`config.mk`:
```
export PLATFORM = asap7
export DESIGN_NAME = dff_bank_arbiter
export DESIGN_NICKNAME = d
export VERILOG_FILES = /design/src/rtl/dff_bank_arbiter.sv
export SDC_FILE = /design/constraint.sdc
export NUM_CORES = 1
export LEC_CHECK = 0
export BUFFER_PORTS_ARGS = -buffer_cell BUFx2_ASAP7_75t_R
export CAP_MARGIN = 0
export CELL_PAD_IN_SITES_DETAIL_PLACEMENT = 1
export CELL_PAD_IN_SITES_GLOBAL_PLACEMENT = 2
export CORE_UTILIZATION = 29
export CORNER = TC
export DETAILED_ROUTE_END_ITERATION = 10
export PLACE_DENSITY_LB_ADDON = 0.1
export SYNTH_ARGS = -nofsm -noshare
export SYNTH_HDL_FRONTEND = slang
export SYNTH_SLANG_ARGS = --single-unit
```
`constraint.sdc`:
```
# times in ps, capacitances in fF
create_clock -name C -period 270 [get_ports C]
set_clock_uncertainty 10 [all_clocks]
set_input_delay 81 -clock C [delete_from_list [all_inputs] [get_ports C]]
set_output_delay 81 -clock C [all_outputs]
set_load 1 [all_outputs]
```
`src/rtl/dff_bank_arbiter.sv`:
```
// Round-robin arbiter sharing one W-bit register between two writers; grant one edge after request, write one edge after grant.
// No backpressure: a losing requester simply waits, and the owner is forced out after MAXHOLD cycles under contention.
module dff_bank_arbiter #(
    parameter int W       = 4,
    parameter int MAXHOLD = 4
) (
    input  logic         C,
    input  logic         R,
    input  logic         REQ0,
    input  logic         REQ1,
    input  logic [W-1:0] D0,
    input  logic [W-1:0] D1,
    output logic         GNT0,
    output logic         GNT1,
    output logic         BUSY,
    output logic [W-1:0] Q,
    output logic [W-1:0] nQ
);
    localparam int CW = (MAXHOLD > 1) ? $clog2(MAXHOLD) : 1;
    localparam logic [CW-1:0] CNT_MAX = CW'(MAXHOLD - 1);

    typedef enum logic [1:0] {
        IDLE = 2'd0,
        OWN0 = 2'd1,
        OWN1 = 2'd2
    } state_t;

    state_t          state_q, state_d;
    logic [CW-1:0]   cnt_q, cnt_d;
    logic            last_q, last_d;
    logic [W-1:0]    bank_q, bank_d;

    always_comb begin
        state_d = state_q;
        cnt_d   = cnt_q;
        last_d  = last_q;
        bank_d  = bank_q;
        case (state_q)
            IDLE: begin
                // last_q names the requester served most recently; the other wins a tie
                if (REQ0 && REQ1) begin
                    state_d = last_q ? OWN0 : OWN1;
                    cnt_d   = '0;
                end else if (REQ0) begin
                    state_d = OWN0;
                    cnt_d   = '0;
                end else if (REQ1) begin
                    state_d = OWN1;
                    cnt_d   = '0;
                end
            end
            OWN0: begin
                if (REQ0) begin
                    bank_d = D0;
                end
                if (!REQ0 && REQ1) begin
                    state_d = OWN1;
                    last_d  = 1'b0;
                    cnt_d   = '0;
                end else if (!REQ0) begin
                    state_d = IDLE;
                    last_d  = 1'b0;
                end else if (REQ1 && cnt_q == CNT_MAX) begin
                    state_d = OWN1;
                    last_d  = 1'b0;
                    cnt_d   = '0;
                end else if (cnt_q != CNT_MAX) begin
                    cnt_d = cnt_q + CW'(1);
                end
            end
            OWN1: begin
                if (REQ1) begin
                    bank_d = D1;
                end
                if (!REQ1 && REQ0) begin
                    state_d = OWN0;
                    last_d  = 1'b1;
                    cnt_d   = '0;
                end else if (!REQ1) begin
                    state_d = IDLE;
                    last_d  = 1'b1;
                end else if (REQ0 && cnt_q == CNT_MAX) begin
                    state_d = OWN0;
                    last_d  = 1'b1;
                    cnt_d   = '0;
                end else if (cnt_q != CNT_MAX) begin
                    cnt_d = cnt_q + CW'(1);
                end
            end
            default: begin
                state_d = IDLE;
                cnt_d   = '0;
            end
        endcase
    end

    always_ff @(posedge C) begin
        if (R) begin
            state_q <= IDLE;
            cnt_q   <= '0;
            last_q  <= 1'b1;
            bank_q  <= '0;
        end else begin
            state_q <= state_d;
            cnt_q   <= cnt_d;
            last_q  <= last_d;
            bank_q  <= bank_d;
        end
    end

    assign GNT0 = (state_q == OWN0);
    assign GNT1 = (state_q == OWN1);
    assign BUSY = GNT0 | GNT1;
    assign Q    = bank_q;
    assign nQ   = ~bank_q;
endmodule

```
`asap7_excerpts/config.mk`:
```
# From asap7/config.mk (excerpt)
# The design's config.mk overrides what is set with ?=.
export DONT_USE_CELLS          = *x1p*_ASAP7* *xp*_ASAP7*
export DONT_USE_CELLS          += SDF* ICG*
export IO_PLACER_H             ?= M4
export IO_PLACER_V             ?= M5
export PLACE_DENSITY ?= 0.60
export MIN_ROUTING_LAYER       ?= M2
export MIN_CLK_ROUTING_LAYER   ?= M4
export MAX_ROUTING_LAYER       ?= M7
```
`asap7_excerpts/tech.lef`:
```
# From asap7/lef/asap7_tech_1x_201209.lef (excerpt)
LAYER M1
  TYPE ROUTING ;
  DIRECTION VERTICAL ;
  PITCH 0.036 ;
  WIDTH 0.018 ;
END M1
LAYER M2
  TYPE ROUTING ;
  DIRECTION HORIZONTAL ;
  WIDTH 0.018 ;
  PITCH 0.045 0.036 ;
END M2
LAYER M3
  TYPE ROUTING ;
  DIRECTION VERTICAL ;
  PITCH 0.036 ;
  WIDTH 0.018 ;
END M3
LAYER M4
  TYPE ROUTING ;
  DIRECTION HORIZONTAL ;
  PITCH 0.048 ;
  WIDTH 0.024 ;
END M4
LAYER M5
  TYPE ROUTING ;
  DIRECTION VERTICAL ;
  PITCH 0.048 ;
  WIDTH 0.024 ;
END M5
LAYER M6
  TYPE ROUTING ;
  DIRECTION HORIZONTAL ;
  PITCH 0.064 ;
  WIDTH 0.032 ;
END M6
LAYER M7
  TYPE ROUTING ;
  DIRECTION VERTICAL ;
  PITCH 0.064 ;
  WIDTH 0.032 ;
  TYPE ROUTING ;
  DIRECTION VERTICAL ;
END M7
# From asap7/lef/asap7sc7p5t_28_R_1x_220121a.lef (excerpt)
SITE asap7sc7p5t
  CLASS CORE ;
  SIZE 0.054 BY 0.270 ;
END asap7sc7p5t
```
`asap7_excerpts/setRC.tcl`:
```
# From asap7/setRC.tcl (excerpt)
# kohm/um and fF/um, for estimates until the routed wires are extracted.
set_layer_rc -layer M2 -resistance 4.62311E-02 -capacitance 1.84542E-01
set_layer_rc -layer M3 -resistance 3.63251E-02 -capacitance 1.53955E-01
set_layer_rc -layer M4 -resistance 2.03083E-02 -capacitance 1.89434E-01
set_layer_rc -layer M5 -resistance 1.93005E-02 -capacitance 1.71593E-01
set_layer_rc -layer M6 -resistance 1.18619E-02 -capacitance 1.76146E-01
set_layer_rc -layer M7 -resistance 1.25311E-02 -capacitance 1.47030E-01
set_wire_rc -signal -resistance 3.23151E-02 -capacitance 1.73323E-01
set_wire_rc -clock -resistance 5.13971E-02 -capacitance 1.44549E-01
```
`asap7_excerpts/cells.lib`:
```
/* An excerpt, not the whole library; the values are those that the flow read. It holds, for a
   selection of cell families, the type with the most total area after synthesis of the first run.
   It also covers part of the worst setup path after layout of the first run. Delay tables are given
   for some arcs of that path, cut to the rows and columns near its slews and loads. The other
   tables are samples, cut to their first index points. Units and nominal conditions, the same in
   each file, are given once. Everything else is left out. */
/* asap7/lib/NLDM/asap7sc7p5t_AO_RVT_TT_nldm_211120.lib.gz */
library (asap7sc7p5t_AO_RVT_TT_nldm_211120) {
  delay_model : table_lookup;
  capacitive_load_unit (1,ff);
  leakage_power_unit : "1pW";
  time_unit : "1ps";
  voltage_unit : "1V";
  nom_temperature : 25;
  nom_voltage : 0.7;
  operating_conditions (PVT_0P7V_25C) {
    process : 1;
    temperature : 25;
    voltage : 0.7;
  }
  cell (AO21x1_ASAP7_75t_R) {
    area : 0.08748;
    leakage_power () {
      value : 121.333;
    }
    pin (Y) {
      direction : output;
      function : "(A1 * A2) + (B)";
    }
    pin (A1) {
      direction : input;
      capacitance : 0.556025;
    }
    pin (A2) {
      direction : input;
      capacitance : 0.57002;
    }
    pin (B) {
      direction : input;
      capacitance : 0.570737;
    }
  }
}
/* asap7/lib/NLDM/asap7sc7p5t_INVBUF_RVT_TT_nldm_220122.lib.gz */
library (asap7sc7p5t_INVBUF_RVT_TT_nldm_211120) {
  lu_table_template (delay_template_7x7_x1) {
    variable_1 : input_net_transition;
    variable_2 : total_output_net_capacitance;
  }
  cell (BUFx3_ASAP7_75t_R) {
    area : 0.08748;
    pin (Y) {
      direction : output;
      function : "A";
      timing () {
        related_pin : "A";
        timing_sense : positive_unate;
        timing_type : combinational;
        cell_rise (delay_template_7x7_x1) {
          index_1 ("10, 20, 40");
          index_2 ("1.44, 2.88");
          values ( \
            "17.108, 19.5031", \
            "20.3993, 22.7706", \
            "25.6271, 28.069" \
          );
        }
      }
    }
    pin (A) {
      direction : input;
      capacitance : 0.62959;
    }
  }
  cell (INVx4_ASAP7_75t_R) {
    area : 0.08748;
    pin (Y) {
      direction : output;
      function : "!A";
      timing () {
        related_pin : "A";
        timing_sense : negative_unate;
        timing_type : combinational;
        cell_rise (delay_template_7x7_x1) {
          index_1 ("20, 40");
          index_2 ("2.88, 5.76, 11.52");
          values ( \
            "11.1416, 14.9496, 20.9625", \
            "14.9641, 20.2065, 28.0286" \
          );
        }
      }
    }
    pin (A) {
      direction : input;
      capacitance : 2.33645;
    }
  }
}
/* asap7/lib/NLDM/asap7sc7p5t_SEQ_RVT_TT_nldm_220123.lib */
library (asap7sc7p5t_SEQ_RVT_TT_nldm_220123) {
  lu_table_template (delay_template_7x7) {
    variable_1 : input_net_transition;
    variable_2 : total_output_net_capacitance;
  }
  power_lut_template (passive_power_template_7x1) {
    variable_1 : input_transition_time;
  }
  cell (DFFHQNx1_ASAP7_75t_R) {
    area : 0.2916;
    leakage_power () {
      value : 229.737;
    }
    pin (QN) {
      direction : output;
      function : "IQN";
    }
    pin (CLK) {
      direction : input;
      capacitance : 0.474736;
      internal_power () {
        when : "(!D * !QN)";
        fall_power (passive_power_template_7x1) {
          index_1 ("5, 10");
          values ( \
            "0.573837, 0.570405" \
          );
        }
      }
    }
    pin (D) {
      direction : input;
      capacitance : 0.558822;
    }
    ff (IQN,IQNN) {
      clocked_on : "CLK";
      next_state : "!D";
    }
  }
  cell (DFFHQNx2_ASAP7_75t_R) {
    area : 0.30618;
    pin (QN) {
      direction : output;
      function : "IQN";
      timing () {
        related_pin : "CLK";
        timing_sense : non_unate;
        timing_type : rising_edge;
        cell_fall (delay_template_7x7) {
          index_1 ("5, 10, 20, 40");
          index_2 ("1.44, 2.88, 5.76, 11.52");
          values ( \
            "56.9558, 62.9899, 72.3888, 86.116", \
            "58.7106, 64.7409, 74.138, 87.8668", \
            "62.0202, 68.0518, 77.445, 91.1746", \
            "67.6857, 73.7106, 83.1076, 96.8401" \
          );
        }
      }
    }
    pin (CLK) {
      direction : input;
      capacitance : 0.474859;
    }
    pin (D) {
      direction : input;
      capacitance : 0.559029;
    }
    ff (IQN,IQNN) {
      clocked_on : "CLK";
      next_state : "!D";
    }
  }
}
/* asap7/lib/NLDM/asap7sc7p5t_SIMPLE_RVT_TT_nldm_211120.lib.gz */
library (asap7sc7p5t_SIMPLE_RVT_TT_nldm_211120) {
  lu_table_template (delay_template_7x7_x1) {
    variable_1 : input_net_transition;
    variable_2 : total_output_net_capacitance;
  }
  power_lut_template (power_template_7x7_x1) {
    variable_1 : input_transition_time;
    variable_2 : total_output_net_capacitance;
  }
  cell (AND3x1_ASAP7_75t_R) {
    area : 0.08748;
    leakage_power () {
      value : 100.76;
    }
    pin (Y) {
      direction : output;
      function : "(A * B * C)";
      internal_power () {
        related_pin : "C";
        rise_power (power_template_7x7_x1) {
          index_1 ("5, 10, 20");
          index_2 ("0.72, 1.44, 2.88");
          values ( \
            "0.0961498, 0.100344, 0.104852", \
            "0.092988, 0.09699, 0.101525", \
            "0.0883267, 0.0919577, 0.0942104" \
          );
        }
      }
    }
    pin (A) {
      direction : input;
      capacitance : 0.589755;
    }
    pin (B) {
      direction : input;
      capacitance : 0.553015;
    }
    pin (C) {
      direction : input;
      capacitance : 0.55229;
    }
  }
  cell (NAND2x1_ASAP7_75t_R) {
    area : 0.08748;
    pin (Y) {
      direction : output;
      function : "(!A) + (!B)";
      timing () {
        related_pin : "B";
        timing_sense : negative_unate;
        timing_type : combinational;
        cell_rise (delay_template_7x7_x1) {
          index_1 ("10, 20, 40");
          index_2 ("0.72, 1.44");
          values ( \
            "10.162, 13.1686", \
            "13.3084, 16.7799", \
            "17.7759, 22.5123" \
          );
        }
      }
    }
    pin (A) {
      direction : input;
      capacitance : 0.990183;
    }
    pin (B) {
      direction : input;
      capacitance : 0.990331;
    }
  }
  cell (NAND2x2_ASAP7_75t_R) {
    area : 0.1458;
    pin (Y) {
      direction : output;
      function : "(!A) + (!B)";
      timing () {
        related_pin : "A";
        timing_sense : negative_unate;
        timing_type : combinational;
        cell_fall (delay_template_7x7_x1) {
          index_1 ("10, 20");
          index_2 ("2.88, 5.76, 11.52");
          values ( \
            "10.8969, 15.0795, 23.3684", \
            "13.0343, 17.5274, 25.8367" \
          );
        }
      }
    }
    pin (A) {
      direction : input;
      capacitance : 1.92205;
    }
    pin (B) {
      direction : input;
      capacitance : 2.03952;
    }
  }
}
```
-- Word level (Yosys, flattened, before mapping)
Cells that the tools add are included.
- div/mod/pow operators: 0
- add/sub/neg operators: 1
- multiply operators: 0
- shift operators: 0
- bitwise operators: 2
- magnitude comparators: 0
- muxes and demuxes: 32
- eq/ne operators: 11
- reduce and logical (&&, ||, !) cells: 13
- operators by type and width (operator ; count):
    $mux 2 ; 20
    $pmux 2 s3 ; 2
    $reduce_and 3->1 ; 4
    $mux 4 ; 2
    $ne 4x2->1 const B ; 2
    $pmux 4 s2 ; 1
    $mux 1 ; 6
    $ne 2x2->1 const B ; 3
    $ne 3x2->1 const B ; 2
    $logic_and 1x1->1 ; 5
    $eq 2x2->1 const B ; 2
    $ne 4x4->1 const B ; 1
    $not 4->4 ; 1
    $add 2x1->2 const B ; 1
    $eq 2x1->1 const B ; 1
    $logic_not 1->1 ; 2
    $logic_not 2->1 ; 1
    $pmux 1 s2 ; 1
    $reduce_bool 2->1 ; 1
    $or 1x1->1 ; 1
- output and inout port bits: 11
- memories kept: 0
- memory bits (writable): 0
- word-level logic and storage cells: 63
- memory bits (read-only): 0
- register bits: 9
- input bits: 12
- latch bits: 0

-- Longest topological paths before layout
Gate-level depths: netlist of the first run.
- depth in word-level cells: 6
- depth in mapped cells: 5
- depth with buffers taken out: 5

-- Worst setup path before layout of the first run
OpenSTA, ideal clock, no wires.
- path kind: register to output
- start point: register state_q[1]
- end point: output GNT1
- stages on the path, launching flop included: 4
- path buffers: 0
- slack: 42.9 ps
- data required time: 179.0 ps
- arrival time: 136.1 ps
- path through: DFFHQNx1 > INVx4 > NAND2x1 > INVx1
- word-level cells in the longest chain between the ends: 1
- ends and longest elaborated chain (element ; line ; text):
    start, declared ; 28 ; state_t state_q, state_d;
    start signal, assigned ; 104 ; state_q <= state_d;
    $eq 2x2->1 ; 112 ; assign GNT1 = (state_q == OWN1);
    end, declared ; 14 ; output logic GNT1,
Every way passes these cells.

-- Final worst setup path of the first run
- start point: register state_q[1]
- end point: output BUSY
- word-level cells in the longest chain between the ends: 2
- ends and longest elaborated chain (element ; line ; text):
    $eq 2x1->1 / $eq 2x2->1 (equally long branches) ; 111, 112 ;
    $or 1x1->1 (*) ; 113 ; assign BUSY = GNT0 | GNT1;
    end, declared ; 15 ; output logic BUSY,
Mark *: on every way between the ends. The rest lies on a longest branch, timed or not.

-- Cells and area after synthesis of the first run, for the excerpt's cell types
- instances and area (cell ; count ; area of all instances (um^2)):
    DFFHQNx1 ; 9 ; 2.624
    AND3x1 ; 8 ; 0.700
    AO21x1 ; 8 ; 0.700
    NAND2x1 ; 7 ; 0.612
    BUFx3 ; 1 ; 0.087
    INVx4 ; 1 ; 0.087
    types not in the excerpt (17) ; 39 ; 3.587
    all cells ; 73 ; 8.398

-- Worst setup path after layout of the first run, arc by arc
With extracted wires. A load is pins plus wire; the timer also models wire resistance, so a delay can differ from the table's value at that load.
- path kind: register to output
- clock arrival at the launching flip-flop: 38.7 ps
- arcs (cell ; timing arc ; edge in and out ; input wire delay (ps) ; input slew (ps) ; fanout ; load capacitance (fF) ; arc delay (ps)):
    DFFHQNx2 ; CLK -> QN ; rise -> fall ; 0.0 ; 17.7 ; 3 ; 5.04 ; 74.2
    INVx4 ; A -> Y ; fall -> rise ; 0.3 ; 39.6 ; 2 ; 2.70 ; 14.5
    NAND2x2 ; A -> Y ; rise -> fall ; 0.2 ; 16.2 ; 4 ; 3.68 ; 13.3
    NAND2x1 ; B -> Y ; fall -> rise ; 0.3 ; 16.3 ; 1 ; 0.85 ; 12.7
    BUFx3 ; A -> Y ; rise -> rise ; 0.1 ; 16.2 ; 1 ; 1.12 ; 18.6
- arrival time: 173.0 ps
- data required time: 179.0 ps
- slack: 6.0 ps

==> results of run 1 <==
## per-layer routing
| layer | wire [um] | part of all wire (%) | vias to the layer above |
|---|---|---|---|
| M7 | 0 | 0 | - |
| M5 | 14 | 6.8 | 0 |
| M4 | 18 | 8.7 | 17 |
| M2 | 85 | 41 | 373 |
| M3 | 88 | 43 | 36 |
| M6 | 0 | 0 | 0 |
| M1 | - | - | 316 |
## power groups by stage
stage          logic [mW]  clock network [mW]  registers, mW
2_1_floorplan      0.0212                   0         0.0479
3_3_place_gp       0.0304                   0         0.0479
3_5_place_dp       0.0302                   0         0.0481
4_1_cts            0.0330              0.0297         0.0465
5_1_grt            0.0355              0.0311         0.0466
6_report           0.0336              0.0287         0.0465
## worst register-to-register path, stage delays in order (launching register included)
cell and delay (ps):
DFFHQNx1 56, BUFx3 27, BUFx3 19, BUFx3 25, AND3x2 31, AO222x2 45
AO221x2 33
## final cells by class
cell class / instances / area, um2
Fill cell: 206 / 15.48
Multi-Input combinational cell: 49 / 4.972
Tap cell: 38 / 1.108
Clock buffer: 4 / 0.2916
Sequential cell: 9 / 2.639
Inverter: 12 / 0.5978
Timing Repair Buffer: 30 / 2.333
## state kept, by name, summed over array words and instances (netlist names)
| name | flops |
|---|---|
| Q | 4 |
| cnt_q | 2 |
| state_q | 2 |
| last_q | 1 |
## kinds of logic after synthesis
family / Yosys count / share of synthesized area (%)
compound gates: 21 / 27.60
buf+inv: 15 / 10.94
simple gates: 28 / 30.21
flops: 9 / 31.25
## synth_stat cells, drive strengths merged
library cell   n
INV           12
AND3          10
DFFHQN         9
AO21           8
NAND2          7
OA211          4
OR3            4
BUF            3
NOR2           3
AND4           2
AOI21          2
OA21           2
OR2            2
AO221          1
AO222          1
AO32           1
OA22           1
OAI21          1
## stage by stage
stage	hold WS (ps)	std cells	setup slack [ps]	cell area, um2	util, %
finish	58.37	142	5.951	11.94	43.54
floorplan	62.41	73	42.88	8.398	-
global route	55.57	142	-0.7164	11.94	43.54
global placement	65.81	133	31.34	11.02	40.19
detailed placement	66.46	133	29.10	11.02	40.19
CTS	57.15	141	1.689	11.81	43.06
## worst max path at each step
stage                from  endpoint  slack, ps  cells after the start
2_1_floorplan  state_q[1]      GNT1         43                      3
3_3_place_gp         REQ1    last_q         31                      4
3_5_place_dp         REQ1    last_q         29                      4
4_1_cts        state_q[1]      BUSY          2                      4
5_1_grt        state_q[1]      BUSY       -0.7                      4
6_report       state_q[1]      BUSY          6                      4
## timing repair
action | in CTS | in global routing
setup buffers | 4 | 1
gates cloned | 0 | 0
endpoints found under the setup margin | 3 | 3
pin swaps | 1 | 2
resized for setup | 4 | 3
==> impl_metrics.env, run 1 <==
export IMPL_outcome="completed"
export IMPL_crit_reg2reg_launch="state_q[0]"
export IMPL_clkSinkCount=9
export IMPL_pwr_share_clk_pct=26.4
export IMPL_max_cap_viol_count=0
export IMPL_crit_arrival_ps=173
export IMPL_fin_crit_sh_pct=97.80
export IMPL_finalHoldViolations=0
export IMPL_cpPeakStageDelay_ps=74
export IMPL_pin_count=23
export IMPL_dr_pass1_iters=3
export IMPL_groute_usage_overall_pct=5.373
export IMPL_vias=742
export IMPL_root_buffer="BUFx2"
export IMPL_drt_iter0_drc=20
export IMPL_busiest_layer="M2"
export IMPL_critical_path_class="reg2out"
export IMPL_r2r_slack_ps=20
export IMPL_worst_setup_hold_path_clk_slew_ps=18
export IMPL_grt_pass1_wl_um=350
export IMPL_grt_overflow=0
export IMPL_yosysSeqAreaShare_pct=31.25
export IMPL_mostFrequentLayoutCell="BUFx2"
export IMPL_yosys_warnings=1
export IMPL_synthTopCellsByArea="DFFHQNx1 (31%), AND3x1 (8.3%), AO21x1 (8.3%), NAND2x1 (7.3%), INVx1 (5.7%)"
export IMPL_gp_congestion=0.4775
export IMPL_io_buffer_count=22
export IMPL_numCtsBuffers=3
export IMPL_cts_buffer_depth=2
export IMPL_grt_max_degree=11
export IMPL_antennaDiodeCount=0
export IMPL_wire_per_inst_um=1.458
export IMPL_cts_tree="built"
export IMPL_wl_um=207
export IMPL_use_m4_pct=2.953
export IMPL_setup_viol=0
export IMPL_rows=19
export IMPL_layout_common_cells="BUFx2 (24), BUFx3 (10), INVx1 (9)"
export IMPL_nets=117
export IMPL_ys_ff_latch=9
export IMPL_path_cells="INVx4 > NAND2x2 > NAND2x1 > BUFx3"
export IMPL_reg2reg_to="last_q"
export IMPL_routed_via_density=5.225
export IMPL_switching_share_pct=28.58
export IMPL_netlist_area_leader_share_pct=31.25
export IMPL_holdPathStages=2
export IMPL_clock_latency_ps=39
export IMPL_start_util_pct=30.62
export IMPL_slew_headroom_pct=83.74
export IMPL_die_w_um=7.381
export IMPL_fmax_ghz=3.787
export IMPL_tightest_slew_ps=52.03
export IMPL_drc=0
export IMPL_dp_final_hpwl_um=165
export IMPL_coreArea_um2=27.43
export IMPL_p_int_mw=0.07768
export IMPL_synth_largest_area_cell="DFFHQNx1"
export IMPL_die_area_um2=54.48
export IMPL_die_h_um=7.381
export IMPL_area_growth_pct=42.19
export IMPL_powerDensity_nw_per_um2=9110
export IMPL_syn_inst=73
export IMPL_slowest_stage="DFFHQNx2"
export IMPL_total_power_mw=0.1088
export IMPL_drive_gt1_share_pct=50.96
export IMPL_ir_drop_mv=2.805
export IMPL_grt_pass1_vias=791
export IMPL_p_leak_nw=10.93
export IMPL_startpoint_type="flip-flop"
export IMPL_synthesis_nets=85
export IMPL_min_period_ps=264.0
export IMPL_grtUsagem2_pct=11.76
export IMPL_required_ps=179
export IMPL_synth_cell_types=23
export IMPL_ctsHoldBuffers=0
export IMPL_r2r_cells=6
export IMPL_tns_ps=0
export IMPL_p_sw_mw=0.03109
export IMPL_hold_class="in2reg"
export IMPL_ant_nets=0
export IMPL_avgSynthCellArea_um2=0.1150
export IMPL_use_m3_pct=9.124
export IMPL_holdCritStartpoint="R"
export IMPL_worstSetupEndpointType="output port"
export IMPL_rsz0062_at_grt="true"
export IMPL_path_delay_family="flip-flops"
export IMPL_combPwrFrac_pct=30.9
export IMPL_htree_levels=1
export IMPL_crit_fanout=4
export IMPL_pwr_share_seq_pct=42.7
export IMPL_maxSlewViolCount=0
export IMPL_crit_buf_inv=2
export IMPL_hold_end="last_q"
export IMPL_syn_area_um2=8.398
(Power assumes the default switching activity.)
==> inputs of run 2 (changes only) <==
Settings changed: SETUP_SLACK_MARGIN set to 15.0.
==> run 2 against run 1 <==
Compared with the run above: combinational power is essentially flat; clock-buffer cell count is the same; critical endpoint unchanged; clock power is essentially flat; register-to-register slack gained 13 ps; maximum frequency is essentially flat; die area is the same; largest power group unchanged; largest cell class unchanged; wire length grew 1.4%; non-clock buffer count is the same.
==> impl_metrics.env, run 2 (synthesis gave the netlist of run 1 again) <==
export IMPL_outcome="completed"
export IMPL_r2r_cells=5
export IMPL_clkSinkCount=9
export IMPL_ant_nets=0
export IMPL_critical_path_class="reg2out"
export IMPL_antennaDiodeCount=0
export IMPL_root_buffer="BUFx2"
export IMPL_cpPeakStageDelay_ps=74
export IMPL_grt_max_degree=11
export IMPL_vias=756
export IMPL_crit_reg2reg_launch="state_q[0]"
export IMPL_finalHoldViolations=0
export IMPL_final_fill_count=208
export IMPL_dp_final_hpwl_um=165
export IMPL_reg2reg_to="last_q"
export IMPL_rsz0062_at_grt="true"
export IMPL_pin_count=23
export IMPL_maxSlewViolCount=0
export IMPL_wire_per_inst_um=1.479
export IMPL_largest_reg_flops=4
export IMPL_htree_levels=1
export IMPL_drive_gt1_share_pct=50.96
export IMPL_mostFrequentLayoutCell="BUFx2"
export IMPL_drc=0
export IMPL_required_ps=179
export IMPL_die_w_um=7.381
export IMPL_drt_iter0_drc=19
export IMPL_critPathCapture="BUSY"
export IMPL_slew_headroom_pct=83.52
export IMPL_post_route_worst_setup_slack_ps=5.721
export IMPL_max_cap_viol_count=0
export IMPL_cts_buffer_depth=2
export IMPL_r2r_slack_ps=33
export IMPL_io_buffer_count=22
export IMPL_ir_drop_mv=2.894
export IMPL_dp_worst_setup_slack_ps=29.10
export IMPL_die_area_um2=54.48
export IMPL_placed_cells=133
export IMPL_gp_congestion=0.4775
export IMPL_worst_setup_hold_path_clk_slew_ps=18
export IMPL_path_cells="INVx4 > NAND2x2 > NAND2x1 > BUFx3"
export IMPL_nets=117
export IMPL_cp_startpoint="state_q[1]"
export IMPL_area_growth_pct=43.58
export IMPL_die_h_um=7.381
export IMPL_hold_class="in2reg"
export IMPL_worstSetupEndpointType="output port"
export IMPL_grt_overflow=0
export IMPL_p_leak_nw=11.12
export IMPL_powerDensity_nw_per_um2=9053
export IMPL_routed_via_density=5.324
export IMPL_slowest_stage="DFFHQNx2"
export IMPL_grt_pass1_wl_um=349
export IMPL_final_cells=142
export IMPL_hold_slack_ps=58.24
export IMPL_dr_pass1_iters=3
export IMPL_placed_cell_area_um2=11.02
export IMPL_min_period_ps=264.3
export IMPL_setup_viol=0
export IMPL_stdcell_area_um2=12.06
export IMPL_crit_arrival_ps=173
export IMPL_fmax_ghz=3.784
export IMPL_clock_latency_ps=39
export IMPL_layout_common_cells="BUFx2 (23), BUFx3 (11), INVx1 (9)"
export IMPL_cts_tree="built"
export IMPL_grt_pass1_vias=794
export IMPL_groute_usage_overall_pct=5.373
export IMPL_fin_crit_sh_pct=97.88
export IMPL_rows=19
export IMPL_start_util_pct=30.62
export IMPL_ctsHoldBuffers=0
export IMPL_crit_fanout=4
export IMPL_numCtsBuffers=3
export IMPL_coreArea_um2=27.43
export IMPL_startpoint_type="flip-flop"
export IMPL_wl_um=210
export IMPL_tightest_slew_ps=52.74
[run 2: changes by cell type in the layout (fill, tap and decap cells not counted)]
cell and delta:
AND3x2 -1, AND3x4 +1, BUFx2 -1, BUFx3 +1
[run 2: per-layer routing]
layer	track usage (%)	wire, um	part of all wire (%)
M7	0	0	0
M6	0	0	0
M5	2.936	15	7.1
M4	2.953	18	8.6
M3	9.124	90	43
M2	11.69	86	41
[run 2: per-stage QoR]
step	TNS, ps	utilization (%)	total power, mW
after floorplan	0	-	0.06907
after global placement	0	40.19	0.07830
after detailed placement	0	40.19	0.07829
after CTS	0	43.12	0.1094
after global routing	-0.9518	43.97	0.1136
final	0	43.97	0.1092
[run 2: layout make-up]
class | instances | area (um2) | area share (%)
Sequential cell | 9 | 2.639 | 21.89
Multi-Input combinational cell | 49 | 5.074 | 42.08
Inverter | 12 | 0.5978 | 4.958
Clock buffer | 4 | 0.2916 | 2.418
Tap cell | 38 | 1.108 | 9.190
Timing Repair Buffer | 30 | 2.347 | 19.47
[run 2: timing repair]
action                                  4_1_cts  5_1_grt
setup buffers                                 4        2
pin swaps                                     3        1
endpoints found under the setup margin        3        4
hold endpoints to repair                      0        0
gates resized for setup                       5        4
[run 2: worst max-delay path: cells and delay by family, from the launching register on]
| kind | cells | cell delay (ps) |
|---|---|---|
| buffers and inverters | 2 | 33 |
| and+or+nand+nor | 2 | 26 |
| DFF | 1 | 74 |
[run 2: worst min path at each step]
stage | startpoint | end | slack (ps) | cells after the start
2_1_floorplan | last_q | last_q | 62 | 2
3_3_place_gp | cnt_q[1] | cnt_q[0] | 66 | 2
3_5_place_dp | cnt_q[1] | cnt_q[0] | 66 | 2
4_1_cts | R | last_q | 57 | 2
5_1_grt | R | last_q | 56 | 2
6_report | R | last_q | 58 | 2
[run 2: power by group]
group	total (mW)	internal (mW)	switching (mW)
Clock	0.0288	0.0150	0.0138
Sequential	0.0465	0.0439	0.00254
Combinational	0.0339	0.0189	0.0150
Total	0.109	0.0778	0.0314
==> inputs of run 3 (changes only) <==
Settings changed: CORE_UTILIZATION 29 to 30, CTS_BUF_LIST set to BUFx4_ASAP7_75t_R.
==> run 3 against run 2 <==
Compared with the run above: the run now ends with setup timing unresolved; combinational power increased by 2%; register-to-register slack got worse by 12 ps; flip-flop and latch count stayed put; wire length is 1.9% higher; critical path depth is the same; hold slack worse by 6.6 ps; non-clock buffer count increased by 1.
==> impl_metrics.env, run 3 (synthesis gave the netlist of run 1 again) <==
export IMPL_clock_latency_ps=47
export IMPL_drc=0
export IMPL_register_area_um2=2.639
export IMPL_powerDensity_nw_per_um2=9995
export IMPL_rsz0062_at_grt="true"
export IMPL_worst_setup_hold_path_clk_slew_ps=15
export IMPL_largest_reg_flops=4
export IMPL_tightest_slew_ps=54.66
export IMPL_grt_max_degree=9
export IMPL_required_ps=179
export IMPL_switching_share_pct=26.98
export IMPL_die_h_um=7.290
export IMPL_groute_usage_overall_pct=5.361
export IMPL_die_w_um=7.290
export IMPL_nets=118
export IMPL_antennaDiodeCount=0
export IMPL_violations="setup timing"
export IMPL_final_fill_count=203
export IMPL_start_util_pct=31.25
export IMPL_mostFrequentLayoutCell="BUFx2"
export IMPL_grt_overflow=0
export IMPL_tns_ps=-9.040
export IMPL_numCtsBuffers=3
export IMPL_p_sw_mw=0.03322
export IMPL_dr_pass1_iters=3
export IMPL_cts_buffer_depth=2
export IMPL_setup_viol=3
export IMPL_stdcell_area_um2=12.32
export IMPL_ant_nets=0
export IMPL_reg2reg_to="last_q"
export IMPL_critical_path_class="reg2out"
export IMPL_r2r_cells=6
export IMPL_gp_congestion=0.4762
export IMPL_layout_common_cells="BUFx2 (20), INVx1 (10), BUFx3 (10)"
export IMPL_coreArea_um2=26.87
export IMPL_fmax_ghz=3.646
export IMPL_p_leak_nw=11.50
export IMPL_hold_class="in2reg"
export IMPL_crit_fanout=5
export IMPL_dp_final_hpwl_um=162.9
export IMPL_fin_crit_sh_pct=101.6
export IMPL_drt_iter0_drc=24
export IMPL_crit_arrival_ps=183
export IMPL_placed_cell_area_um2=11.11
export IMPL_area_growth_pct=46.70
export IMPL_r2r_slack_ps=20
export IMPL_cts_tree="built"
export IMPL_vias=781
export IMPL_startpoint_type="flip-flop"
export IMPL_pwr_share_seq_pct=37.9
export IMPL_worstSetupEndpointType="output port"
export IMPL_grt_pass1_wl_um=351
export IMPL_min_period_ps=274.3
export IMPL_outcome="finished with violations"
export IMPL_wl_um=214
export IMPL_cp_startpoint="state_q[1]"
export IMPL_crit_reg2reg_launch="state_q[1]"
export IMPL_finalHoldViolations=0
export IMPL_critPathCapture="GNT1"
export IMPL_grt_pass1_vias=798
export IMPL_io_buffer_count=22
export IMPL_wire_per_inst_um=1.497
export IMPL_pin_count=23
export IMPL_drive_gt1_share_pct=51.43
export IMPL_maxSlewViolCount=0
export IMPL_pwr_share_clk_pct=34.0
export IMPL_p_int_mw=0.08991
export IMPL_root_buffer="BUFx4"
export IMPL_die_area_um2=53.14
export IMPL_post_route_worst_setup_slack_ps=-4.280
export IMPL_rows=19
export IMPL_clkSinkCount=9
export IMPL_slew_headroom_pct=82.92
export IMPL_ir_drop_mv=3.754
export IMPL_htree_levels=1
export IMPL_max_cap_viol_count=0
export IMPL_dp_worst_setup_slack_ps=27.21
export IMPL_multi_input_area_um2=5.132
export IMPL_routed_via_density=5.462
export IMPL_combPwrFrac_pct=28.1
-- run 3: final cells by class --
cell class	count	area share (%)
Inverter	12	4.734
Timing Repair Buffer	31	19.88
Clock buffer	4	3.314
Multi-Input combinational cell	49	41.66
Tap cell	38	8.994
Sequential cell	9	21.42
-- run 3: per-layer routing --
| layer | share of wire (%) | vias up | global-route usage (%) | routed length (um) |
|---|---|---|---|---|
| M1 | - | 318 | - | - |
| M2 | 43 | 411 | 12.27 | 91 |
| M3 | 43 | 35 | 9.309 | 93 |
| M4 | 7.5 | 17 | 2.193 | 16 |
| M5 | 5.1 | 0 | 2.824 | 11 |
| M6 | 0 | 0 | 0 | 0 |
| M7 | 0 | - | 0 | 0 |
-- run 3: worst max-delay path: stages (launching register included) --
cell,delay (ps)
DFFHQNx2,77
INVx4,15
NAND2x2,12
INVx1,12
BUFx2,20
-- run 3: worst min path at each step --
stage	startpoint	end	slack (ps)	depth (start not counted)
after floorplan	last_q	last_q	62	2
after global placement	cnt_q[1]	cnt_q[0]	67	2
after detailed placement	last_q	last_q	66	2
after CTS	REQ0	state_q[0]	52	2
after global routing	R	last_q	51	2
final	R	last_q	52	2
-- run 3: per-stage QoR --
| step | cells | util [%] | power (mW) | hold slack (ps) |
|---|---|---|---|---|
| finish | 143 | 45.85 | 0.1231 | 51.62 |
| global placement | 134 | 41.35 | 0.07862 | 67.17 |
| global route | 143 | 45.85 | 0.1269 | 50.53 |
| CTS | 141 | 44.49 | 0.1215 | 51.74 |
| detailed placement | 134 | 41.35 | 0.07857 | 66.25 |
| floorplan | 73 | - | 0.06907 | 62.41 |
-- run 3: power groups by stage --
stage,Combinational [mW],Sequential (mW),Clock [mW]
2_1_floorplan,0.0212,0.0479,0
3_3_place_gp,0.0307,0.0480,0
3_5_place_dp,0.0306,0.0480,0
4_1_cts,0.0332,0.0468,0.0416
5_1_grt,0.0365,0.0469,0.0435
6_report,0.0346,0.0467,0.0418
-- run 3: repair_timing --
| action | 4_1_cts | 5_1_grt |
|---|---|---|
| setup endpoints to repair | 3 | 3 |
| resized for setup | 6 | 3 |
| hold buffers | 0 | 0 |
| setup buffers | 3 | 2 |
| pin swaps | 3 | 1 |
